Note: the PDK is modified. The flow below ran on ASAP7 with modified .lib files, in which the cells' delays, pin capacitances and power were randomly rescaled. The results are therefore not those of the original ASAP7. The other PDK files (.lef, .gds, wire RC) are unchanged.

==> src/rtl/scoreboard_clock_if.sv <==
// Scoreboard clock bus: control inputs plus counter, status and segment outputs.
// The master drives the controls; the slave (the clock core) drives the displays.
interface scoreboard_clock_if;
    logic        tick;
    logic        run;
    logic        next_qtr;
    logic        possession;
    logic        view_sel;
    logic [12:0] game_secs;
    logic [6:0]  play_secs;
    logic [2:0]  quarter;
    logic [1:0]  state;
    logic        qtr_end_p;
    logic        play_exp_p;
    logic [6:0]  seg3;
    logic [6:0]  seg2;
    logic [6:0]  seg1;
    logic [6:0]  seg0;

    modport master (
        output tick, run, next_qtr, possession, view_sel,
        input  game_secs, play_secs, quarter, state, qtr_end_p, play_exp_p,
        input  seg3, seg2, seg1, seg0
    );

    modport slave (
        input  tick, run, next_qtr, possession, view_sel,
        output game_secs, play_secs, quarter, state, qtr_end_p, play_exp_p,
        output seg3, seg2, seg1, seg0
    );
endinterface

==> src/rtl/scoreboard_clock.sv <==
// Game/quarter clock with optional play clock and 4-digit 7-segment display.
// Define PLAY_CLOCK_EN to build the play clock, possession reload and play view.
module scoreboard_clock #(
    parameter int GAME_SECS    = 600,
    parameter int PLAY_SECS    = 15,
    parameter int NUM_QUARTERS = 4
) (
    input  logic              clk,
    input  logic              reset,
    scoreboard_clock_if.slave sb
);
    typedef enum logic [1:0] {
        ST_STOPPED = 2'b00,
        ST_RUNNING = 2'b01,
        ST_QTR_END = 2'b10,
        ST_FINAL   = 2'b11
    } state_t;

    state_t      state_reg, state_next;
    logic [12:0] game_reg, game_next;
    logic [2:0]  quarter_reg, quarter_next;
    logic        qtr_end_p_reg, qtr_end_p_next;
    logic        qtr_reload;
    logic        tick_run;
    logic [6:0]  play_val;
    logic        view_play;

    // Ticks only count when the pre-edge state is RUNNING.
    assign tick_run = sb.tick && (state_reg == ST_RUNNING);

    always_ff @(posedge clk or posedge reset) begin
        if (reset) begin
            state_reg     <= ST_STOPPED;
            game_reg      <= 13'(GAME_SECS);
            quarter_reg   <= 3'd1;
            qtr_end_p_reg <= 1'b0;
        end else begin
            state_reg     <= state_next;
            game_reg      <= game_next;
            quarter_reg   <= quarter_next;
            qtr_end_p_reg <= qtr_end_p_next;
        end
    end

    always_comb begin
        state_next     = state_reg;
        game_next      = game_reg;
        quarter_next   = quarter_reg;
        qtr_end_p_next = 1'b0;
        qtr_reload     = 1'b0;
        case (state_reg)
            ST_STOPPED: begin
                if (sb.run) state_next = ST_RUNNING;
            end
            ST_RUNNING: begin
                if (!sb.run) state_next = ST_STOPPED;
                // Expiry outranks a simultaneous stop request.
                if (tick_run && game_reg != 13'd0) begin
                    game_next = game_reg - 13'd1;
                    if (game_reg == 13'd1) begin
                        state_next     = ST_QTR_END;
                        qtr_end_p_next = 1'b1;
                    end
                end
            end
            ST_QTR_END: begin
                if (sb.next_qtr) begin
                    if (quarter_reg < 3'(NUM_QUARTERS)) begin
                        quarter_next = quarter_reg + 3'd1;
                        game_next    = 13'(GAME_SECS);
                        state_next   = ST_STOPPED;
                        qtr_reload   = 1'b1;
                    end else begin
                        state_next = ST_FINAL;
                    end
                end
            end
            default: ;
        endcase
    end

`ifdef PLAY_CLOCK_EN
    logic [6:0] play_reg, play_next;
    logic       play_exp_p_reg, play_exp_p_next;
    logic       poss_prev_reg;
    logic       poss_rise;

    assign poss_rise = sb.possession && !poss_prev_reg;

    always_ff @(posedge clk or posedge reset) begin
        if (reset) begin
            play_reg       <= 7'(PLAY_SECS);
            play_exp_p_reg <= 1'b0;
            poss_prev_reg  <= 1'b0;
        end else begin
            play_reg       <= play_next;
            play_exp_p_reg <= play_exp_p_next;
            poss_prev_reg  <= sb.possession;
        end
    end

    // A reload beats a same-cycle decrement and so also hides its expiry pulse.
    always_comb begin
        play_next       = play_reg;
        play_exp_p_next = 1'b0;
        if (state_reg != ST_FINAL && (poss_rise || qtr_reload)) begin
            play_next = 7'(PLAY_SECS);
        end else if (tick_run && play_reg != 7'd0) begin
            play_next       = play_reg - 7'd1;
            play_exp_p_next = (play_reg == 7'd1);
        end
    end

    assign play_val      = play_reg;
    assign view_play     = sb.view_sel;
    assign sb.play_exp_p = play_exp_p_reg;
`else
    logic unused_play;
    assign unused_play   = &{1'b0, sb.possession, sb.view_sel, tick_run, qtr_reload};
    assign play_val      = 7'd0;
    assign view_play     = 1'b0;
    assign sb.play_exp_p = 1'b0;
`endif

    assign sb.play_secs = play_val;
    assign sb.game_secs = game_reg;
    assign sb.quarter   = quarter_reg;
    assign sb.state     = state_reg;
    assign sb.qtr_end_p = qtr_end_p_reg;

    function automatic logic [6:0] seg_decode(input logic [3:0] d);
        case (d)
            4'd0:    seg_decode = 7'b1000000;
            4'd1:    seg_decode = 7'b1111001;
            4'd2:    seg_decode = 7'b0100100;
            4'd3:    seg_decode = 7'b0110000;
            4'd4:    seg_decode = 7'b0011001;
            4'd5:    seg_decode = 7'b0010010;
            4'd6:    seg_decode = 7'b0000010;
            4'd7:    seg_decode = 7'b1111000;
            4'd8:    seg_decode = 7'b0000000;
            4'd9:    seg_decode = 7'b0011000;
            default: seg_decode = 7'b1111111;
        endcase
    endfunction

    logic [6:0] minutes;
    logic [5:0] seconds;
    logic [3:0] digit [4];
    logic [3:0] blank_mask;
    logic [6:0] seg_arr [4];

    always_comb begin
        minutes = 7'(game_reg / 13'd60);
        seconds = 6'(game_reg - 13'(minutes) * 13'd60);
        if (view_play) begin
            digit[3]   = 4'd0;
            digit[2]   = 4'd0;
            digit[1]   = 4'(play_val / 7'd10);
            digit[0]   = 4'(play_val % 7'd10);
            blank_mask = 4'b1100;
        end else begin
            digit[3]   = 4'(minutes / 7'd10);
            digit[2]   = 4'(minutes % 7'd10);
            digit[1]   = 4'(seconds / 6'd10);
            digit[0]   = 4'(seconds % 6'd10);
            blank_mask = 4'b0000;
        end
    end

    for (genvar gi = 0; gi < 4; gi++) begin : g_seg
        assign seg_arr[gi] = blank_mask[gi] ? 7'b1111111 : seg_decode(digit[gi]);
    end

    assign sb.seg3 = seg_arr[3];
    assign sb.seg2 = seg_arr[2];
    assign sb.seg1 = seg_arr[1];
    assign sb.seg0 = seg_arr[0];
endmodule
==> src/flat_wrapper.sv <==
// flat-port wrapper written by rule: the top's interface ports become plain ports
module scoreboard_clock_flat 
#(
    parameter int GAME_SECS    = 600,
    parameter int PLAY_SECS    = 15,
    parameter int NUM_QUARTERS = 4
)
  (clk, reset, sb_tick, sb_run, sb_next_qtr, sb_possession, sb_view_sel, sb_game_secs, sb_play_secs, sb_quarter, sb_state, sb_qtr_end_p, sb_play_exp_p, sb_seg3, sb_seg2, sb_seg1, sb_seg0);
  scoreboard_clock_if sb_i ();
  input  logic clk;
  input  logic reset;
  input wire logic [$bits(sb_i.tick)-1:0] sb_tick;
  input wire logic [$bits(sb_i.run)-1:0] sb_run;
  input wire logic [$bits(sb_i.next_qtr)-1:0] sb_next_qtr;
  input wire logic [$bits(sb_i.possession)-1:0] sb_possession;
  input wire logic [$bits(sb_i.view_sel)-1:0] sb_view_sel;
  output wire logic [$bits(sb_i.game_secs)-1:0] sb_game_secs;
  output wire logic [$bits(sb_i.play_secs)-1:0] sb_play_secs;
  output wire logic [$bits(sb_i.quarter)-1:0] sb_quarter;
  output wire logic [$bits(sb_i.state)-1:0] sb_state;
  output wire logic [$bits(sb_i.qtr_end_p)-1:0] sb_qtr_end_p;
  output wire logic [$bits(sb_i.play_exp_p)-1:0] sb_play_exp_p;
  output wire logic [$bits(sb_i.seg3)-1:0] sb_seg3;
  output wire logic [$bits(sb_i.seg2)-1:0] sb_seg2;
  output wire logic [$bits(sb_i.seg1)-1:0] sb_seg1;
  output wire logic [$bits(sb_i.seg0)-1:0] sb_seg0;
  assign sb_i.tick = sb_tick;
  assign sb_i.run = sb_run;
  assign sb_i.next_qtr = sb_next_qtr;
  assign sb_i.possession = sb_possession;
  assign sb_i.view_sel = sb_view_sel;
  assign sb_game_secs = sb_i.game_secs;
  assign sb_play_secs = sb_i.play_secs;
  assign sb_quarter = sb_i.quarter;
  assign sb_state = sb_i.state;
  assign sb_qtr_end_p = sb_i.qtr_end_p;
  assign sb_play_exp_p = sb_i.play_exp_p;
  assign sb_seg3 = sb_i.seg3;
  assign sb_seg2 = sb_i.seg2;
  assign sb_seg1 = sb_i.seg1;
  assign sb_seg0 = sb_i.seg0;
  scoreboard_clock #(.GAME_SECS(GAME_SECS), .PLAY_SECS(PLAY_SECS), .NUM_QUARTERS(NUM_QUARTERS)) u_core (.clk(clk), .reset(reset), .sb(sb_i));
endmodule
==> config.mk <==
export PLATFORM = asap7
export DESIGN_NAME = scoreboard_clock_flat
export DESIGN_NICKNAME = d
export VERILOG_FILES = /design/src/rtl/scoreboard_clock_if.sv /design/src/rtl/scoreboard_clock.sv /design/src/flat_wrapper.sv
export SDC_FILE = /design/constraint.sdc
export NUM_CORES = 1
export LEC_CHECK = 0
export ABC_AREA = 1
export BUFFER_PORTS_ARGS = -buffer_cell BUFx3_ASAP7_75t_R
export CAP_MARGIN = 20
export CELL_PAD_IN_SITES_DETAIL_PLACEMENT = 0
export CELL_PAD_IN_SITES_GLOBAL_PLACEMENT = 2
export CORE_UTILIZATION = 35
export CORNER = TC
export CTS_CLUSTER_SIZE = 8
export DETAILED_ROUTE_END_ITERATION = 10
export PLACE_DENSITY = 0.92
export SKIP_LAST_GASP = 1
export SYNTH_ARGS = -nofsm -noshare
export SYNTH_HDL_FRONTEND = slang
export SYNTH_SLANG_ARGS = --single-unit
export TC_NLDM_LIB_FILES = /design/modified/asap7sc7p5t_AO_RVT_TT_nldm_211120.lib /design/modified/asap7sc7p5t_INVBUF_RVT_TT_nldm_220122.lib /design/modified/asap7sc7p5t_OA_RVT_TT_nldm_211120.lib /design/modified/asap7sc7p5t_SIMPLE_RVT_TT_nldm_211120.lib /design/modified/asap7sc7p5t_SEQ_RVT_TT_nldm_220123.lib
==> constraint.sdc <==
# times in ps, capacitances in fF
create_clock -name clk -period 1840 [get_ports clk]
set_input_delay 92 -clock clk [delete_from_list [all_inputs] [get_ports clk]]
set_output_delay 92 -clock clk [all_outputs]
set_load 0.5 [all_outputs]
==> asap7_excerpts/config.mk <==
# Excerpt of asap7/config.mk
# A value set with ?= is a default, which the design's own settings replace.
export DONT_USE_CELLS          = *x1p*_ASAP7* *xp*_ASAP7*
export DONT_USE_CELLS          += SDF* ICG*
export IO_PLACER_H             ?= M4
export IO_PLACER_V             ?= M5
export PLACE_DENSITY ?= 0.60
export MIN_ROUTING_LAYER       ?= M2
export MIN_CLK_ROUTING_LAYER   ?= M4
export MAX_ROUTING_LAYER       ?= M7
==> asap7_excerpts/tech.lef <==
# Excerpt of asap7/lef/asap7_tech_1x_201209.lef
LAYER M1
  TYPE ROUTING ;
  DIRECTION VERTICAL ;
  PITCH 0.036 ;
  WIDTH 0.018 ;
END M1
LAYER M2
  TYPE ROUTING ;
  DIRECTION HORIZONTAL ;
  WIDTH 0.018 ;
  PITCH 0.045 0.036 ;
END M2
LAYER M3
  TYPE ROUTING ;
  DIRECTION VERTICAL ;
  PITCH 0.036 ;
  WIDTH 0.018 ;
END M3
LAYER M4
  TYPE ROUTING ;
  DIRECTION HORIZONTAL ;
  PITCH 0.048 ;
  WIDTH 0.024 ;
END M4
LAYER M5
  TYPE ROUTING ;
  DIRECTION VERTICAL ;
  PITCH 0.048 ;
  WIDTH 0.024 ;
END M5
LAYER M6
  TYPE ROUTING ;
  DIRECTION HORIZONTAL ;
  PITCH 0.064 ;
  WIDTH 0.032 ;
END M6
LAYER M7
  TYPE ROUTING ;
  DIRECTION VERTICAL ;
  PITCH 0.064 ;
  WIDTH 0.032 ;
  TYPE ROUTING ;
  DIRECTION VERTICAL ;
END M7
# Excerpt of asap7/lef/asap7sc7p5t_28_R_1x_220121a.lef
SITE asap7sc7p5t
  CLASS CORE ;
  SIZE 0.054 BY 0.270 ;
END asap7sc7p5t
==> asap7_excerpts/setRC.tcl <==
# Excerpt of asap7/setRC.tcl
# kohm/um and fF/um, for estimates until the routed wires are extracted.
set_layer_rc -layer M2 -resistance 4.62311E-02 -capacitance 1.84542E-01
set_layer_rc -layer M3 -resistance 3.63251E-02 -capacitance 1.53955E-01
set_layer_rc -layer M4 -resistance 2.03083E-02 -capacitance 1.89434E-01
set_layer_rc -layer M5 -resistance 1.93005E-02 -capacitance 1.71593E-01
set_layer_rc -layer M6 -resistance 1.18619E-02 -capacitance 1.76146E-01
set_layer_rc -layer M7 -resistance 1.25311E-02 -capacitance 1.47030E-01
set_wire_rc -signal -resistance 3.23151E-02 -capacitance 1.73323E-01
set_wire_rc -clock -resistance 5.13971E-02 -capacitance 1.44549E-01
==> asap7_excerpts/modified/cells.lib <==
/* Modified .lib (not the original ASAP7 values) */
/* An excerpt, not the whole library; the values are the modified ones that the flow read. Cells:
   for some kinds of gate, the type with the most instances after synthesis (run 1). Some cells of
   the worst setup path after layout (run 1) are included. Some of that path's arcs have their delay
   table, with only the index points near the path's slews and loads. The other tables are samples,
   cut to their first index points. Units and nominal conditions, the same in each file, are given
   once. Everything else is left out. */
/* /design/modified/asap7sc7p5t_AO_RVT_TT_nldm_211120.lib (modified) */
library (asap7sc7p5t_AO_RVT_TT_nldm_211120) {
  delay_model : table_lookup;
  capacitive_load_unit (1,ff);
  leakage_power_unit : "1pW";
  time_unit : "1ps";
  voltage_unit : "1V";
  nom_voltage : 0.7;
  lu_table_template (delay_template_7x7_x1) {
    variable_1 : input_net_transition;
    variable_2 : total_output_net_capacitance;
  }
  cell (AO21x1_ASAP7_75t_R) {
    area : 0.08748;
    leakage_power () {
      value : 59.4532;
    }
    pin (Y) {
      direction : output;
      function : "(A1 * A2) + (B)";
    }
    pin (A1) {
      direction : input;
      capacitance : 0.478181;
      rise_capacitance : 0.478181;
      fall_capacitance : 0.470832;
    }
    pin (A2) {
      direction : input;
      capacitance : 0.490217;
      rise_capacitance : 0.490217;
      fall_capacitance : 0.489865;
    }
    pin (B) {
      direction : input;
      capacitance : 0.490834;
      rise_capacitance : 0.485479;
      fall_capacitance : 0.490834;
    }
  }
  cell (AOI21x1_ASAP7_75t_R) {
    area : 0.11664;
    pin (Y) {
      direction : output;
      function : "(!A1 * !B) + (!A2 * !B)";
      timing () {
        related_pin : "A2";
        timing_sense : negative_unate;
        timing_type : combinational;
        cell_rise (delay_template_7x7_x1) {
          index_1 ("20, 40, 80, 160");
          index_2 ("0.36, 0.72, 1.44");
          values ( \
            "21.4469, 24.28, 29.5319", \
            "26.9598, 30.4034, 36.7325", \
            "34.4765, 39.0822, 46.984", \
            "44.9517, 50.9178, 61.3135" \
          );
        }
      }
    }
    pin (A1) {
      direction : input;
      capacitance : 0.956767;
      rise_capacitance : 0.944994;
      fall_capacitance : 0.956767;
    }
    pin (A2) {
      direction : input;
      capacitance : 0.828429;
      rise_capacitance : 0.828429;
      fall_capacitance : 0.82772;
    }
    pin (B) {
      direction : input;
      capacitance : 0.975558;
      rise_capacitance : 0.975558;
      fall_capacitance : 0.973864;
    }
  }
}
/* /design/modified/asap7sc7p5t_INVBUF_RVT_TT_nldm_220122.lib (modified) */
library (asap7sc7p5t_INVBUF_RVT_TT_nldm_211120) {
  lu_table_template (delay_template_7x7_x1) {
    variable_1 : input_net_transition;
    variable_2 : total_output_net_capacitance;
  }
  cell (BUFx2_ASAP7_75t_R) {
    area : 0.0729;
    leakage_power () {
      value : 79.1271;
    }
    pin (Y) {
      direction : output;
      function : "A";
    }
    pin (A) {
      direction : input;
      capacitance : 0.534279;
      rise_capacitance : 0.534279;
      fall_capacitance : 0.53423;
    }
  }
  cell (BUFx3_ASAP7_75t_R) {
    area : 0.08748;
    pin (Y) {
      direction : output;
      function : "A";
      timing () {
        related_pin : "A";
        timing_sense : positive_unate;
        timing_type : combinational;
        cell_rise (delay_template_7x7_x1) {
          index_1 ("10, 20");
          index_2 ("1.44, 2.88");
          values ( \
            "23.7801, 27.1093", \
            "28.355, 31.6511" \
          );
        }
      }
    }
    pin (A) {
      direction : input;
      capacitance : 0.62959;
      rise_capacitance : 0.62959;
      fall_capacitance : 0.629566;
    }
  }
  cell (INVx1_ASAP7_75t_R) {
    area : 0.04374;
    leakage_power () {
      value : 27.1142;
    }
    pin (Y) {
      direction : output;
      function : "!A";
      timing () {
        related_pin : "A";
        timing_sense : negative_unate;
        timing_type : combinational;
        cell_rise (delay_template_7x7_x1) {
          index_1 ("20, 40, 80, 160");
          index_2 ("0.72, 1.44, 2.88");
          values ( \
            "19.0128, 25.0405, 34.7099", \
            "25.7314, 33.9457, 46.3072", \
            "34.5774, 46.1222, 63.5347", \
            "46.8469, 62.8197, 87.02" \
          );
        }
      }
    }
    pin (A) {
      direction : input;
      capacitance : 0.551736;
      rise_capacitance : 0.551736;
      fall_capacitance : 0.551486;
    }
  }
}
/* /design/modified/asap7sc7p5t_OA_RVT_TT_nldm_211120.lib (modified) */
library (asap7sc7p5t_OA_RVT_TT_nldm_211120) {
  lu_table_template (delay_template_7x7_x1) {
    variable_1 : input_net_transition;
    variable_2 : total_output_net_capacitance;
  }
  power_lut_template (power_template_7x7_x1) {
    variable_1 : input_transition_time;
    variable_2 : total_output_net_capacitance;
  }
  cell (OAI21x1_ASAP7_75t_R) {
    area : 0.11664;
    leakage_power () {
      value : 137.283;
    }
    pin (Y) {
      direction : output;
      function : "(!A1 * !A2) + (!B)";
      timing () {
        related_pin : "A1";
        timing_sense : negative_unate;
        timing_type : combinational;
        cell_fall (delay_template_7x7_x1) {
          index_1 ("20, 40");
          index_2 ("5.76, 11.52");
          values ( \
            "27.9019, 45.6082", \
            "32.9264, 50.7914" \
          );
        }
      }
      internal_power () {
        related_pin : "B";
        when : "(!A1 * A2)";
        rise_power (power_template_7x7_x1) {
          index_1 ("5, 10");
          index_2 ("0.72, 1.44");
          values ( \
            "0.275413, 0.278371", \
            "0.267391, 0.272748" \
          );
        }
      }
    }
    pin (A1) {
      direction : input;
      capacitance : 1.13465;
      rise_capacitance : 1.13465;
      fall_capacitance : 1.11899;
    }
    pin (A2) {
      direction : input;
      capacitance : 0.971547;
      rise_capacitance : 0.971547;
      fall_capacitance : 0.97147;
    }
    pin (B) {
      direction : input;
      capacitance : 1.2757;
      rise_capacitance : 1.27352;
      fall_capacitance : 1.2757;
    }
  }
}
/* /design/modified/asap7sc7p5t_SIMPLE_RVT_TT_nldm_211120.lib (modified) */
library (asap7sc7p5t_SIMPLE_RVT_TT_nldm_211120) {
  lu_table_template (delay_template_7x7_x1) {
    variable_1 : input_net_transition;
    variable_2 : total_output_net_capacitance;
  }
  power_lut_template (power_template_7x7_x1) {
    variable_1 : input_transition_time;
    variable_2 : total_output_net_capacitance;
  }
  cell (AND3x1_ASAP7_75t_R) {
    area : 0.08748;
    leakage_power () {
      value : 96.7296;
    }
    pin (Y) {
      direction : output;
      function : "(A * B * C)";
      timing () {
        related_pin : "A";
        timing_sense : positive_unate;
        timing_type : combinational;
        cell_rise (delay_template_7x7_x1) {
          index_1 ("5, 10, 20");
          index_2 ("0.72, 1.44, 2.88");
          values ( \
            "35.9212, 42.1244, 52.7329", \
            "38.0464, 44.3271, 54.8137", \
            "42.7468, 48.8469, 59.4369" \
          );
        }
      }
    }
    pin (A) {
      direction : input;
      capacitance : 0.772579;
      rise_capacitance : 0.771724;
      fall_capacitance : 0.772579;
    }
    pin (B) {
      direction : input;
      capacitance : 0.72445;
      rise_capacitance : 0.72445;
      fall_capacitance : 0.708842;
    }
    pin (C) {
      direction : input;
      capacitance : 0.7235;
      rise_capacitance : 0.7235;
      fall_capacitance : 0.706453;
    }
  }
  cell (FAx1_ASAP7_75t_R) {
    area : 0.20412;
    leakage_power () {
      value : 101.851;
    }
    pin (CON) {
      direction : output;
      function : "(!A * !B) + (!A * !CI) + (!B * !CI)";
      timing () {
        related_pin : "A";
        timing_sense : negative_unate;
        timing_type : combinational;
        cell_rise (delay_template_7x7_x1) {
          index_1 ("5, 10");
          index_2 ("0.72, 1.44");
          values ( \
            "23.1209, 29.9033", \
            "25.0468, 31.8939" \
          );
        }
      }
    }
    pin (SN) {
      direction : output;
      function : "(A * B * !CI) + (A * !B * CI) + (!A * B * CI) + (!A * !B * !CI)";
    }
    pin (A) {
      direction : input;
      capacitance : 1.75388;
      rise_capacitance : 1.75036;
      fall_capacitance : 1.75388;
    }
    pin (B) {
      direction : input;
      capacitance : 1.91684;
      rise_capacitance : 1.91603;
      fall_capacitance : 1.91684;
    }
    pin (CI) {
      direction : input;
      capacitance : 1.43468;
      rise_capacitance : 1.43261;
      fall_capacitance : 1.43468;
    }
  }
  cell (NAND2x1_ASAP7_75t_R) {
    area : 0.08748;
    leakage_power () {
      value : 76.6378;
    }
    pin (Y) {
      direction : output;
      function : "(!A) + (!B)";
    }
    pin (A) {
      direction : input;
      capacitance : 0.861459;
      rise_capacitance : 0.861459;
      fall_capacitance : 0.829955;
    }
    pin (B) {
      direction : input;
      capacitance : 0.861588;
      rise_capacitance : 0.860293;
      fall_capacitance : 0.861588;
    }
  }
  cell (NAND2x2_ASAP7_75t_R) {
    area : 0.1458;
    pin (Y) {
      direction : output;
      function : "(!A) + (!B)";
      timing () {
        related_pin : "A";
        timing_sense : negative_unate;
        timing_type : combinational;
        cell_fall (delay_template_7x7_x1) {
          index_1 ("20, 40, 80");
          index_2 ("1.44, 2.88");
          values ( \
            "16.207, 20.0728", \
            "20.1284, 24.9204", \
            "24.7335, 31.2617" \
          );
        }
      }
    }
    pin (A) {
      direction : input;
      capacitance : 1.67218;
      rise_capacitance : 1.67218;
      fall_capacitance : 1.60736;
    }
    pin (B) {
      direction : input;
      capacitance : 1.77438;
      rise_capacitance : 1.77318;
      fall_capacitance : 1.77438;
    }
  }
  cell (NOR2x1_ASAP7_75t_R) {
    area : 0.08748;
    leakage_power () {
      value : 52.5202;
    }
    pin (Y) {
      direction : output;
      function : "(!A * !B)";
      timing () {
        related_pin : "B";
        timing_sense : negative_unate;
        timing_type : combinational;
        cell_fall (delay_template_7x7_x1) {
          index_1 ("40, 80");
          index_2 ("0.72, 1.44, 2.88");
          values ( \
            "15.7366, 20.1616, 26.9904", \
            "20.7941, 26.7393, 36.1575" \
          );
        }
      }
      internal_power () {
        related_pin : "B";
        rise_power (power_template_7x7_x1) {
          index_1 ("5, 10, 20");
          index_2 ("0.72, 1.44, 2.88");
          values ( \
            "0.16878, 0.172088, 0.174465", \
            "0.163429, 0.168519, 0.169931", \
            "0.159755, 0.162467, 0.16548" \
          );
        }
      }
    }
    pin (A) {
      direction : input;
      capacitance : 0.901224;
      rise_capacitance : 0.867369;
      fall_capacitance : 0.901224;
    }
    pin (B) {
      direction : input;
      capacitance : 0.915462;
      rise_capacitance : 0.915462;
      fall_capacitance : 0.913239;
    }
  }
  cell (OR3x1_ASAP7_75t_R) {
    area : 0.08748;
    leakage_power () {
      value : 72.1141;
    }
    pin (Y) {
      direction : output;
      function : "(A) + (B) + (C)";
      timing () {
        related_pin : "A";
        timing_sense : positive_unate;
        timing_type : combinational;
        cell_rise (delay_template_7x7_x1) {
          index_1 ("5, 10, 20");
          index_2 ("0.72, 1.44");
          values ( \
            "23.4163, 28.8024", \
            "26.3655, 31.7414", \
            "31.4255, 36.8144" \
          );
        }
      }
    }
    pin (A) {
      direction : input;
      capacitance : 0.567849;
      rise_capacitance : 0.567849;
      fall_capacitance : 0.565836;
    }
    pin (B) {
      direction : input;
      capacitance : 0.53094;
      rise_capacitance : 0.520073;
      fall_capacitance : 0.53094;
    }
    pin (C) {
      direction : input;
      capacitance : 0.531214;
      rise_capacitance : 0.519334;
      fall_capacitance : 0.531214;
    }
  }
  cell (TIEHIx1_ASAP7_75t_R) {
    area : 0.04374;
    leakage_power () {
      value : 0.613783;
    }
    pin (H) {
      direction : output;
      function : "1";
    }
  }
  cell (XOR2x2_ASAP7_75t_R) {
    area : 0.16038;
    leakage_power () {
      value : 222.544;
    }
    pin (Y) {
      direction : output;
      function : "(A * !B) + (!A * B)";
      timing () {
        related_pin : "A";
        timing_sense : positive_unate;
        timing_type : combinational;
        when : "!B";
        cell_rise (delay_template_7x7_x1) {
          index_1 ("5, 10, 20");
          index_2 ("1.44, 2.88");
          values ( \
            "43.6749, 51.082", \
            "45.9621, 53.3641", \
            "50.2029, 57.5704" \
          );
        }
      }
    }
    pin (A) {
      direction : input;
      capacitance : 1.105;
      rise_capacitance : 1.00698;
      fall_capacitance : 1.105;
    }
    pin (B) {
      direction : input;
      capacitance : 1.16644;
      rise_capacitance : 1.16644;
      fall_capacitance : 1.1572;
    }
  }
}
/* /design/modified/asap7sc7p5t_SEQ_RVT_TT_nldm_220123.lib (modified) */
library (asap7sc7p5t_SEQ_RVT_TT_nldm_220123) {
  lu_table_template (delay_template_7x7) {
    variable_1 : input_net_transition;
    variable_2 : total_output_net_capacitance;
  }
  power_lut_template (passive_power_template_7x1) {
    variable_1 : input_transition_time;
  }
  cell (DFFASRHQNx1_ASAP7_75t_R) {
    area : 0.37908;
    leakage_power () {
      value : 277.013;
    }
    pin (QN) {
      direction : output;
      function : "IQN";
      timing () {
        related_pin : "CLK";
        timing_sense : non_unate;
        timing_type : rising_edge;
        cell_rise (delay_template_7x7) {
          index_1 ("20, 40");
          index_2 ("5.76, 11.52, 23.04");
          values ( \
            "127.979, 164.914, 234.601", \
            "136.458, 173.356, 243.282" \
          );
        }
      }
    }
    pin (CLK) {
      direction : input;
      capacitance : 0.587882;
      rise_capacitance : 0.587882;
      fall_capacitance : 0.585592;
      internal_power () {
        when : "(!D * !RESETN * !SETN * !QN)";
        rise_power (passive_power_template_7x1) {
          index_1 ("5, 10");
          values ( \
            "0.216281, 0.213927" \
          );
        }
      }
    }
    pin (D) {
      direction : input;
      capacitance : 0.713332;
      rise_capacitance : 0.713332;
      fall_capacitance : 0.709619;
    }
    pin (RESETN) {
      direction : input;
      capacitance : 0.939533;
      rise_capacitance : 0.939533;
      fall_capacitance : 0.936401;
    }
    pin (SETN) {
      direction : input;
      capacitance : 1.3709;
      rise_capacitance : 1.36809;
      fall_capacitance : 1.3709;
    }
    ff (IQN,IQNN) {
      clear : "!SETN";
      clocked_on : "CLK";
      next_state : "!D";
      preset : "!RESETN";
    }
  }
}
The following results are with the modified .lib, not the original.
[Use of the excerpt's cells after synthesis (run 1)]
Instances and area
  NOR2x1: count 127, area 11.110 um^2
  INVx1: count 63, area 2.756 um^2
  OAI21x1: count 42, area 4.899 um^2
  DFFASRHQNx1: count 19, area 7.203 um^2
  AO21x1: count 18, area 1.575 um^2
  NAND2x1: count 15, area 1.312 um^2
  XOR2x2: count 12, area 1.925 um^2
  AND3x1: count 12, area 1.050 um^2
  BUFx2: count 12, area 0.875 um^2
  AOI21x1: count 5, area 0.583 um^2
  NAND2x2: count 4, area 0.583 um^2
  BUFx3: count 4, area 0.350 um^2
  OR3x1: count 4, area 0.350 um^2
  FAx1: count 2, area 0.408 um^2
  TIEHIx1: count 1, area 0.044 um^2
  other types (16): count 108, area 12.845 um^2
  total: count 448, area 47.866 um^2

[Slew, load and delay along the final worst setup path (run 1)]
Extracted parasitics: loads include the wires, and delays are computed at the effective capacitance, not at the whole load.
Start of the path
  path type: register to output
  clock arrival at the launching flip-flop: 76.6 ps
Arcs
  DFFASRHQNx1: arc CLK -> QN, edges rise -> rise, input wire delay 0.0 ps, input slew 36.1 ps, fanout 9, load capacitance 10.27 fF, cell delay 162.6 ps, output arrival 239.2 ps
  NOR2x2: arc A -> Y, edges rise -> fall, input wire delay 2.1 ps, input slew 160.9 ps, fanout 2, load capacitance 2.31 fF, cell delay 38.2 ps, output arrival 279.5 ps
  AO21x2: arc A1 -> Y, edges fall -> fall, input wire delay 0.1 ps, input slew 40.0 ps, fanout 4, load capacitance 5.63 fF, cell delay 75.5 ps, output arrival 355.1 ps
  INVx4: arc A -> Y, edges fall -> rise, input wire delay 0.8 ps, input slew 47.1 ps, fanout 3, load capacitance 4.40 fF, cell delay 30.7 ps, output arrival 386.6 ps
  NAND2x2: arc A -> Y, edges rise -> fall, input wire delay 0.4 ps, input slew 36.5 ps, fanout 2, load capacitance 1.89 fF, cell delay 20.9 ps, output arrival 407.8 ps
  OAI21x1: arc A2 -> Y, edges fall -> rise, input wire delay 0.1 ps, input slew 28.1 ps, fanout 3, load capacitance 2.74 fF, cell delay 26.2 ps, output arrival 434.1 ps
  NOR2x1: arc A -> Y, edges rise -> fall, input wire delay 0.2 ps, input slew 61.9 ps, fanout 2, load capacitance 1.55 fF, cell delay 27.4 ps, output arrival 461.7 ps
  NOR2x1: arc B -> Y, edges fall -> rise, input wire delay 0.1 ps, input slew 27.8 ps, fanout 4, load capacitance 3.77 fF, cell delay 28.3 ps, output arrival 490.1 ps
  NOR2x1: arc B -> Y, edges rise -> fall, input wire delay 0.2 ps, input slew 41.4 ps, fanout 1, load capacitance 1.86 fF, cell delay 22.4 ps, output arrival 512.7 ps
  NOR2x2: arc B -> Y, edges fall -> rise, input wire delay 0.1 ps, input slew 23.9 ps, fanout 3, load capacitance 2.74 fF, cell delay 16.9 ps, output arrival 529.7 ps
  OAI21x1: arc A1 -> Y, edges rise -> fall, input wire delay 0.2 ps, input slew 20.6 ps, fanout 5, load capacitance 6.08 fF, cell delay 28.8 ps, output arrival 558.6 ps
  AOI21x1: arc A2 -> Y, edges fall -> rise, input wire delay 0.5 ps, input slew 50.1 ps, fanout 1, load capacitance 0.97 fF, cell delay 34.9 ps, output arrival 594.1 ps
  [... 21 more ...]
  NOR2x1: arc B -> Y, edges fall -> rise, input wire delay 0.1 ps, input slew 29.6 ps, fanout 2, load capacitance 2.37 fF, cell delay 22.9 ps, output arrival 1352.9 ps
  OAI21x1: arc B -> Y, edges rise -> fall, input wire delay 0.2 ps, input slew 45.1 ps, fanout 2, load capacitance 1.99 fF, cell delay 24.2 ps, output arrival 1377.3 ps
  INVx1: arc A -> Y, edges fall -> rise, input wire delay 0.1 ps, input slew 44.5 ps, fanout 1, load capacitance 2.42 fF, cell delay 44.0 ps, output arrival 1421.4 ps
  NOR3x2: arc A -> Y, edges rise -> fall, input wire delay 0.1 ps, input slew 52.6 ps, fanout 5, load capacitance 5.80 fF, cell delay 31.5 ps, output arrival 1453.0 ps
  NOR3x1: arc A -> Y, edges fall -> rise, input wire delay 0.4 ps, input slew 38.2 ps, fanout 4, load capacitance 5.18 fF, cell delay 37.7 ps, output arrival 1491.1 ps
  INVx2: arc A -> Y, edges rise -> fall, input wire delay 0.4 ps, input slew 68.6 ps, fanout 1, load capacitance 0.86 fF, cell delay 21.2 ps, output arrival 1512.7 ps
  NAND2x1: arc A -> Y, edges fall -> rise, input wire delay 0.1 ps, input slew 24.7 ps, fanout 2, load capacitance 2.01 fF, cell delay 34.9 ps, output arrival 1547.7 ps
  NOR2x1: arc B -> Y, edges rise -> fall, input wire delay 0.1 ps, input slew 41.3 ps, fanout 2, load capacitance 1.58 fF, cell delay 21.0 ps, output arrival 1568.8 ps
  INVx1: arc A -> Y, edges fall -> rise, input wire delay 0.1 ps, input slew 23.3 ps, fanout 1, load capacitance 0.92 fF, cell delay 21.9 ps, output arrival 1590.8 ps
  NOR2x1: arc A -> Y, edges rise -> fall, input wire delay 0.1 ps, input slew 24.1 ps, fanout 1, load capacitance 0.99 fF, cell delay 16.2 ps, output arrival 1607.0 ps
  NOR2x1: arc B -> Y, edges fall -> rise, input wire delay 0.1 ps, input slew 15.7 ps, fanout 1, load capacitance 0.69 fF, cell delay 11.4 ps, output arrival 1618.5 ps
  BUFx3: arc A -> Y, edges rise -> rise, input wire delay 0.1 ps, input slew 13.0 ps, fanout 1, load capacitance 0.60 fF, cell delay 23.2 ps, output arrival 1641.8 ps
End of the path
  arrival time: 1641.8 ps
  data required time: 1748.0 ps
  slack: 106.2 ps

The following results are with the modified .lib, not the original.
==> results of run 1 <==
## metal layers
| metal | global-route usage | up-vias | part of all wire |
|---|---|---|---|
| M3 | 0.1113 | 111 | 0.51 |
| M7 | 0 | - | 0 |
| M1 | - | 1469 | - |
| M5 | 0.009124 | 0 | 0.028 |
| M4 | 0.01228 | 43 | 0.054 |
| M2 | 0.1223 | 1762 | 0.41 |
| M6 | 0 | 0 | 0 |
## metrics by stage
stage,utilization,hold slack (ps)
2_1_floorplan,-,88.89
3_3_place_gp,0.4013,91.47
3_5_place_dp,0.4013,93.76
4_1_cts,0.4041,35.80
5_1_grt,0.4041,37.82
6_report,0.4041,33.59
## final timing paths
check	slack, ps	start	endpoint
worst max-delay path	106	u_core.sb.game_secs[10]	sb_seg0[0]
worst min-delay path	34	reset	u_core.sb.quarter[1]
worst max register to register	1015	u_core.sb.game_secs[0]	u_core.sb.game_secs[12]
worst min register to register	91	u_core.sb.state[1]	u_core.sb.state[0]
max in group asynchronous	1691	reset	u_core.sb.game_secs[3]
min in group clk	51	sb_run	u_core.sb.state[0]
## cells by family (layout without fill, tap and decap cells)
kind of cell | Yosys count | in the layout
adder cells (fa/ha/maj) | 2 | 2
buffers and inverters | 105 | 141
XOR/XNOR | 12 | 12
other | 2 | 27
flip-flops | 19 | 19
AND/OR/NAND/NOR | 214 | 214
AO/OA/AOI/OAI | 94 | 94
## cells in the mapped netlist, drive strengths merged
| library cell | instances |
|---|---|
| TIELO | 1 |
| AND5 | 4 |
| OAI21 | 42 |
| INV | 86 |
| AND2 | 8 |
| XOR2 | 12 |
| BUF | 19 |
| OAI22 | 4 |
| OR3 | 4 |
| AOI21 | 5 |
| FA | 2 |
| TIEHI | 1 |
| NAND2 | 19 |
| AND3 | 12 |
| NOR2 | 149 |
| NOR3 | 18 |
| AO21 | 19 |
| OA21 | 23 |
| OA22 | 1 |
| DFFASRHQN | 19 |
## final cells by class
type / instances / area, µm²
clock buffer: 3 / 0.3062
clock inverter: 1 / 0.07290
fill: 756 / 80.70
inverter: 86 / 4.359
multi-input combinational: 322 / 34.63
sequential: 19 / 7.203
tap: 86 / 2.508
tie: 27 / 1.181
timing repair buffer: 51 / 4.461
## layout by cell type, fill, tap and decap left out
| cell | instances |
|---|---|
| NAND2x1 | 15 |
| XOR2x2 | 12 |
| NOR2x2 | 22 |
| BUFx4 | 3 |
| OA22x2 | 1 |
| INVx8 | 1 |
| NOR2x1 | 127 |
| BUFx3 | 51 |
| NOR3x1 | 15 |
| AO21x2 | 1 |
| AO21x1 | 18 |
| NAND2x2 | 4 |
| INVx3 | 4 |
| FAx1 | 2 |
| AND5x1 | 4 |
| AND3x1 | 12 |
| OA21x2 | 23 |
| OAI22x1 | 4 |
| OR3x1 | 4 |
| TIEHIx1 | 19 |
| INVx2 | 16 |
| INVx1 | 62 |
| AOI21x1 | 5 |
| NOR3x2 | 3 |
| DFFASRHQNx1 | 19 |
| INVx4 | 4 |
| AND2x2 | 8 |
| TIELOx1 | 8 |
| OAI21x1 | 42 |
==> flow_metrics.py, run 1 <==
metrics = {
    "sta": {
        "slew_headroom": 0.3759,
        "final.setup.worst_slack_ps": 106.2,
        "rsz0062_at_grt": "no",
        "final_min_period_over_clock_period": 0.9423,
        "post-route-min-period_ps": 1734,
        "max_slew.worst_pin.slew_ps": 199.7,
        "finalHoldViolations": 0,
        "report.final.setup_viol": 0,
        "clock.fmax_ghz": 0.5768,
        "slew_viols_final": 0,
        "setup_total_negative_slack_ps": 0,
        "skew_ps": 5.078,
    },
    "finish": {
        "largest_reg_flops": 13,
        "antenna-diode-count": 0,
        "drive_above_1_share": 0.3006,
        "design.final.nets": 519,
        "layout-area-overhead-vs-synth_pct": 14.32,
        "number_of_cells_in_the_finished_layout_apart_from_fillers": 595,
        "design_area_um2": 54.72,
    },
    "critical_path": {
        "timing.critical_path.fanout_max": 9,
        "cp_most_frequent_cell": "NOR2x1",
        "timing.critical_path.from_type": "register",
        "critPathKind": "register to output port",
        "slowest_delay_ps": 163,
        "worst_path_dominant_cell_family": "simple AND/OR/NAND/NOR gates",
        "crit_required_ps": 1748,
        "critPathArrivalTime_ps": 1642,
        "r2r.worst_path.cells": 12,
        "crit_cells": 44,
        "critical_path.slowest_cell": "DFFASRHQNx1",
        "crit_end_element": "output port",
        "path_buf_inv": 8,
    },
    "clock_network": {
        "cts.clk_slew.worst_paths_ps": 36,
        "worst_skew_pair.late_latency_ps": 77,
        "max-clock-path-buffers": 2,
        "post-cts-setup-buffer-count": 0,
        "post_cts_hold_buffer_count": 0,
        "cts_inserted_buffers": 3,
        "clock_tree.root_cell": "BUFx4",
        "h-tree-depth": 1,
        "clkSinkCount": 19,
        "tritoncts": "built",
        "postCtsResizedCells": 0,
    },
    "routing": {
        "post_detailed_route_wirelength_per_cell_um": 1.304,
        "detail-route-antenna-nets": 0,
        "first_iter_violations": 42,
        "total_routed_length_um": 776,
        "drc_errors": 0,
        "detailroute.wirelength.m3_um": 393,
        "wl_m4_um": 42,
        "num_vias": 3385,
        "drt-vias-per-instance": 5.689,
        "drt-pass1-iter-count": 2,
        "m2Wirelength_um": 318,
    },
    "logic_synthesis": {
        "syn_avg_cell_area_um2": 0.1068,
        "post-synth-top-area-cell": "NOR2x1",
        "yosysTopAreaCellShare": 0.2321,
        "netlist_instances": 448,
        "synth-compound-area-share": 0.2138,
        "synthesis.area_um2": 47.87,
        "ys.warnings.count": 1,
        "seq_area_frac_synth": 0.1505,
        "netlist-cell-type-count": 31,
        "post_synth_and_or_nand_nor_area_fraction": 0.4609,
        "main_combinational_cell_family_by_area_after_synthesis": "simple AND/OR/NAND/NOR gates",
        "ys_ff_latch": 19,
        "synth-adder-area-share": 0.008529,
        "synth.top_cells.by_area": "NOR2x1 (23%), DFFASRHQNx1 (15%), OAI21x1 (10%), NOR2x2 (6.7%), INVx1 (5.8%)",
        "xor_xnor_fraction_of_synth_area": 0.04021,
    },
    "floorplanning": {
        "area_enclosed_by_the_die_boundary_um2": 187.5,
        "floorplan.rows": 43,
        "fp.dieH_um": 13.69,
        "starting_density": 0.3535,
        "boundaryPins": 62,
        "core_region_area_um2": 135.4,
        "die_w_um": 13.69,
    },
    "outcome": {
        "status": "finished, final reports clean",
    },
    "flow_run": {
        "number_of_max_capacitance_violations_reported": 0,
    },
    "place": {
        "dpl.cell_count": 591,
        "preCtsSetupSlack_ps": 180.0,
        "numPortBuffers": 51,
        "dpl-instance-area_um2": 54.34,
        "dpl.hpwl_um": 692.1,
        "gpl_congestion": 0.5168,
    },
    "grt": {
        "grt_first_pass_wirelength_um": 1412,
        "via_count_of_the_first_global_routing_pass": 3325,
        "track_usage": 0.05291,
        "grt_start_max_net_pins": 20,
        "overflow": 0,
    },
    "hold_path": {
        "hold_class": "input port to async pin",
    },
}
Power of run 1 is left out: the tool's default activity adds up to more than one toggle a clock period on the data nets, which glitch-free logic cannot reach.
==> run 2, diff against run 1 <==
CORE_UTILIZATION = 38   (was 35)
PLACE_DENSITY = 0.95   (was 0.92)
clock period = 2220 ps   (was 1840 ps; I/O delays follow)
The following results are with the modified .lib, not the original.
==> run 2 against run 1 <==
Net effect:
- sequential cell count stayed put
- design area hardly changed
- final cell count is 0.50% lower
- setup slack better by 360 ps
- critical path depth is 2 higher
- non-clock buffer count is 1 higher
- first-iteration DRC count is 24% higher
- critical path type unchanged
- critical endpoint unchanged
==> flow_metrics.py, run 2 (synthesized netlist as in run 1, its figures left out) <==
metrics = {
    "routing": {
        "drc_errors": 0,
        "drt-vias-per-instance": 5.650,
        "num_vias": 3345,
        "maxUsedRoutingLayer": "M5",
        "detailroute.wirelength.m3_um": 391,
        "detail-route-antenna-nets": 0,
        "total_routed_length_um": 765,
        "drt-pass1-iter-count": 2,
        "first_iter_violations": 52,
        "m2Wirelength_um": 316,
        "post_detailed_route_wirelength_per_cell_um": 1.292,
        "wl_m4_um": 34,
    },
    "floorplanning": {
        "die_w_um": 13.22,
        "floorplan.rows": 41,
        "boundaryPins": 62,
        "starting_density": 0.3868,
        "area_enclosed_by_the_die_boundary_um2": 174.8,
        "core_region_area_um2": 123.7,
        "fp.dieH_um": 13.22,
    },
    "outcome": {
        "status": "finished, final reports clean",
    },
    "critical_path": {
        "worst_path_dominant_cell_family": "simple AND/OR/NAND/NOR gates",
        "critPathArrivalTime_ps": 1647,
        "crit_required_ps": 2109,
        "crit_end_element": "output port",
        "critical_path.startpoint": "u_core.sb.game_secs[10]",
        "reg2reg_slack_ps": 1393,
        "path_buf_inv": 8,
        "critical_path.slowest_cell": "DFFASRHQNx1",
        "cp_most_frequent_cell": "NOR2x1",
        "timing.critical_path.from_type": "register",
        "timing.critical_path.fanout_max": 9,
        "rr_startpoint": "u_core.sb.game_secs[0]",
        "critPathKind": "register to output port",
        "slowest_delay_ps": 161,
    },
    "clock_network": {
        "worst_skew_pair.late_latency_ps": 76,
        "max-clock-path-buffers": 2,
        "post-cts-setup-buffer-count": 0,
        "clock_tree.root_cell": "BUFx4",
        "postCtsResizedCells": 0,
        "tritoncts": "built",
        "cts.clk_slew.worst_paths_ps": 36,
        "clkSinkCount": 19,
        "post_cts_hold_buffer_count": 0,
        "h-tree-depth": 1,
        "cts_inserted_buffers": 3,
    },
    "finish": {
        "largest_reg_flops": 13,
        "drive_above_1_share": 0.3000,
        "most-common-layout-cells": "NOR2x1 (127), INVx1 (63), BUFx3 (52)",
        "antenna-diode-count": 0,
        "mostFrequentLayoutCell": "NOR2x1",
        "number_of_cells_in_the_finished_layout_apart_from_fillers": 592,
        "layout-area-overhead-vs-synth_pct": 14.23,
        "post_layout_utilization_of_the_core": 0.4419,
        "design.final.nets": 520,
    },
    "sta": {
        "rsz0062_at_grt": "no",
        "slew_headroom": 0.3907,
        "whs_ps": 59.90,
        "slew_viols_final": 0,
        "report.final.setup_viol": 0,
        "final_min_period_over_clock_period": 0.7920,
        "skew_ps": 4.258,
        "post-route-min-period_ps": 1758,
        "max_slew.worst_pin.slew_ps": 195.0,
        "clock.fmax_ghz": 0.5688,
        "setup_total_negative_slack_ps": 0,
        "finalHoldViolations": 0,
    },
    "place": {
        "dpl.cell_count": 588,
        "gpl_congestion": 0.5111,
        "numPortBuffers": 51,
        "dpl.hpwl_um": 678.6,
    },
    "hold_path": {
        "hold_class": "input port to async pin",
    },
    "grt": {
        "track_usage": 0.05419,
        "grt_start_max_net_pins": 20,
        "grt_first_pass_wirelength_um": 1346,
        "via_count_of_the_first_global_routing_pass": 3270,
        "overflow": 0,
    },
    "flow_run": {
        "number_of_max_capacitance_violations_reported": 0,
    },
}
==> run 2: final cells by class <==
cell class              instances  area, µm²
inverters                      86      4.345
fillers                       703      69.07
well taps                      82      2.391
flip-flops and latches         19      7.203
multi-input cells             322      34.63
repair buffers                 52      4.549
tie cells                      27      1.181
clock buffers                   3     0.3062
clock inverters                 1    0.07290
==> run 2: tightest hold or removal path, cell delays in order <==
cell and delay, ps:
BUFx3 19, INVx1 12, BUFx3 57
==> run 2: final timing paths <==
path | endpoint | cells past startpoint
min reg2reg | u_core.sb.state[0] | 1
min | u_core.sb.quarter[1] | 3
max reg2reg | u_core.sb.game_secs[12] | 12
max in group asynchronous | u_core.sb.game_secs[3] | 3
min in group clk | u_core.sb.state[0] | 4
max | sb_seg0[0] | 46
==> run 2: routing by layer <==
metal	up-vias	global-route usage
M5	0	0.01078
M2	1740	0.1237
M4	38	0.01198
M7	-	0
M6	0	0
M3	96	0.1159
M1	1471	-
==> run 2: metrics by stage <==
step | cell area (µm²) | worst slack [ps]
after floorplan | 48.96 | 699.6
after global placement | 54.30 | 554.1
after detailed placement | 54.30 | 542.5
after CTS | 54.68 | 445.7
after global routing | 54.68 | 377.0
final | 54.68 | 461.8
Power of run 2 is left out for the same reason.
==> run 3, diff against run 2 <==
CORE_UTILIZATION = 32   (was 38)
PLACE_DENSITY = 0.89   (was 0.95)
clock period = 1488 ps   (was 2220 ps; I/O delays follow)
The following results are with the modified .lib, not the original.
==> run 3 against run 2 <==
Net effect:
- the flow now finishes with violations (setup timing)
- setup slack worse by 500 ps
- design area up 12%
- via count up 10%
- core utilization down 2.8 points
- final cell count up 11%
- count of clock-buffer cells in the layout unchanged
- worst hold slack worse by 40 ps
- largest cell class unchanged
==> flow_metrics.py, run 3 (synthesized netlist as in run 1, its figures left out) <==
metrics = {
    "clock_network": {
        "clkSinkCount": 19,
        "cts.clk_slew.worst_paths_ps": 34,
        "post_cts_hold_buffer_count": 0,
        "cts_inserted_buffers": 3,
        "worst_skew_pair.late_latency_ps": 75,
        "max-clock-path-buffers": 2,
        "clock_tree.root_cell": "BUFx4",
        "tritoncts": "built",
        "h-tree-depth": 1,
    },
    "critical_path": {
        "timing.critical_path.from_type": "register",
        "cp_most_frequent_cell": "NOR2x1",
        "critical_path.startpoint": "u_core.sb.game_secs[12]",
        "critPathArrivalTime_ps": 1452,
        "slowest_delay_ps": 127,
        "rr_startpoint": "u_core.sb.game_secs[0]",
        "critical_path.slowest_cell": "DFFASRHQNx1",
        "critPathKind": "register to output port",
        "crit_required_ps": 1414,
        "crit_end_element": "output port",
        "timing.critical_path.fanout_max": 5,
    },
    "finish": {
        "layout-area-overhead-vs-synth_pct": 28.08,
        "mostFrequentLayoutCell": "NOR2x1",
        "drive_above_1_share": 0.4042,
        "design.final.nets": 579,
        "most-common-layout-cells": "NOR2x1 (118), BUFx3 (106), INVx1 (58)",
        "antenna-diode-count": 0,
        "largest_reg_flops": 13,
        "nFillCells": 807,
        "post_layout_utilization_of_the_core": 0.4135,
    },
    "outcome": {
        "status": "finished with violations",
        "failed_checks": "setup timing",
    },
    "sta": {
        "clock.fmax_ghz": 0.6551,
        "report.final.setup_viol": 12,
        "slew_viols_final": 0,
        "skew_ps": 3.851,
        "slew_headroom": 0.4383,
        "finalHoldViolations": 0,
        "rsz0062_at_grt": "yes",
        "final_min_period_over_clock_period": 1.026,
        "final.setup.worst_slack_ps": -38.40,
        "max_slew.worst_pin.slew_ps": 179.7,
        "whs_ps": 19.83,
        "post-route-min-period_ps": 1526,
    },
    "routing": {
        "num_vias": 3682,
        "post_detailed_route_wirelength_per_cell_um": 1.279,
        "drc_errors": 0,
        "maxUsedRoutingLayer": "M5",
        "wl_m4_um": 40,
        "m2Wirelength_um": 326,
        "drt-pass1-iter-count": 3,
        "detail-route-antenna-nets": 0,
        "drt-vias-per-instance": 5.587,
        "total_routed_length_um": 843,
        "first_iter_violations": 26,
        "detailroute.wirelength.m3_um": 446,
    },
    "grt": {
        "overflow": 0,
        "track_usage": 0.05423,
        "grt_start_max_net_pins": 20,
        "grt_first_pass_wirelength_um": 1512,
        "via_count_of_the_first_global_routing_pass": 3684,
    },
    "floorplanning": {
        "floorplan.rows": 45,
        "boundaryPins": 62,
        "fp.dieH_um": 14.23,
        "starting_density": 0.3228,
        "core_region_area_um2": 148.3,
        "area_enclosed_by_the_die_boundary_um2": 202.5,
        "die_w_um": 14.23,
    },
    "place": {
        "dpl.hpwl_um": 711.9,
        "numPortBuffers": 51,
        "gpl_congestion": 0.5125,
    },
    "hold_path": {
        "hold_class": "input port to async pin",
    },
    "flow_run": {
        "number_of_max_capacitance_violations_reported": 0,
    },
}
-- run 3: cell count changes in the layout (fill, tap and decap cells not counted), sizes merged --
cell  before  now
BUF       55  114
-- run 3: per-stage QoR --
stage	std cells	setup TNS [ps]	area (µm²)	setup slack (ps)
after global routing	659	-1305	61.31	-115.5
after floorplan	473	0	48.96	4.237
after CTS	653	-364.3	60.78	-41.50
final	659	-333.4	61.31	-38.40
after detailed placement	609	-214.1	55.74	-37.30
after global placement	609	-89.02	55.74	-21.42
-- run 3: repair_timing --
action,in CTS,in global routing
setup endpoints to repair,13,13
setup buffers,40,6
gates resized for setup,25,0
pin swaps,50,10
-- run 3: worst max-delay path: cells and delay by family, from the launching register on --
kind	cells	cell delay [ps]
AO/OA/AOI/OAI	8	272
AND/OR/NAND/NOR	25	504
buffers and inverters	9	235
adder cells (fa/ha/maj)	2	57
flip-flops	1	127
XOR/XNOR	2	171
-- run 3: layer usage --
metal,vias to the layer above,GRT usage
M7,-,0
M6,0,0
M5,0,0.009831
M4,39,0.01224
M3,90,0.1193
M2,1965,0.1186
M1,1588,-
-- run 3: cell type report --
class / count / area, µm² / area share
clock buffer: 3 / 0.3062 / 0.004994
clock inverter: 1 / 0.04374 / 0.0007134
inverter: 86 / 4.491 / 0.07325
multi-input combinational: 322 / 35.46 / 0.5784
sequential: 19 / 7.203 / 0.1175
tap: 90 / 2.624 / 0.04281
tie: 27 / 1.181 / 0.01926
timing repair buffer: 111 / 10.00 / 0.1631
-- run 3: worst paths after layout --
path,end,slack (ps),cells after the start
worst max-delay path,sb_seg0[6],-38,46
worst min-delay path,u_core.sb.game_secs[10],20,2
worst max register to register,u_core.sb.game_secs[12],655,12
worst min register to register,u_core.sb.state[0],92,1
max in group asynchronous,u_core.sb.game_secs[3],1360,2
min in group clk,u_core.sb.state[0],37,4
Power of run 3 is left out for the same reason.
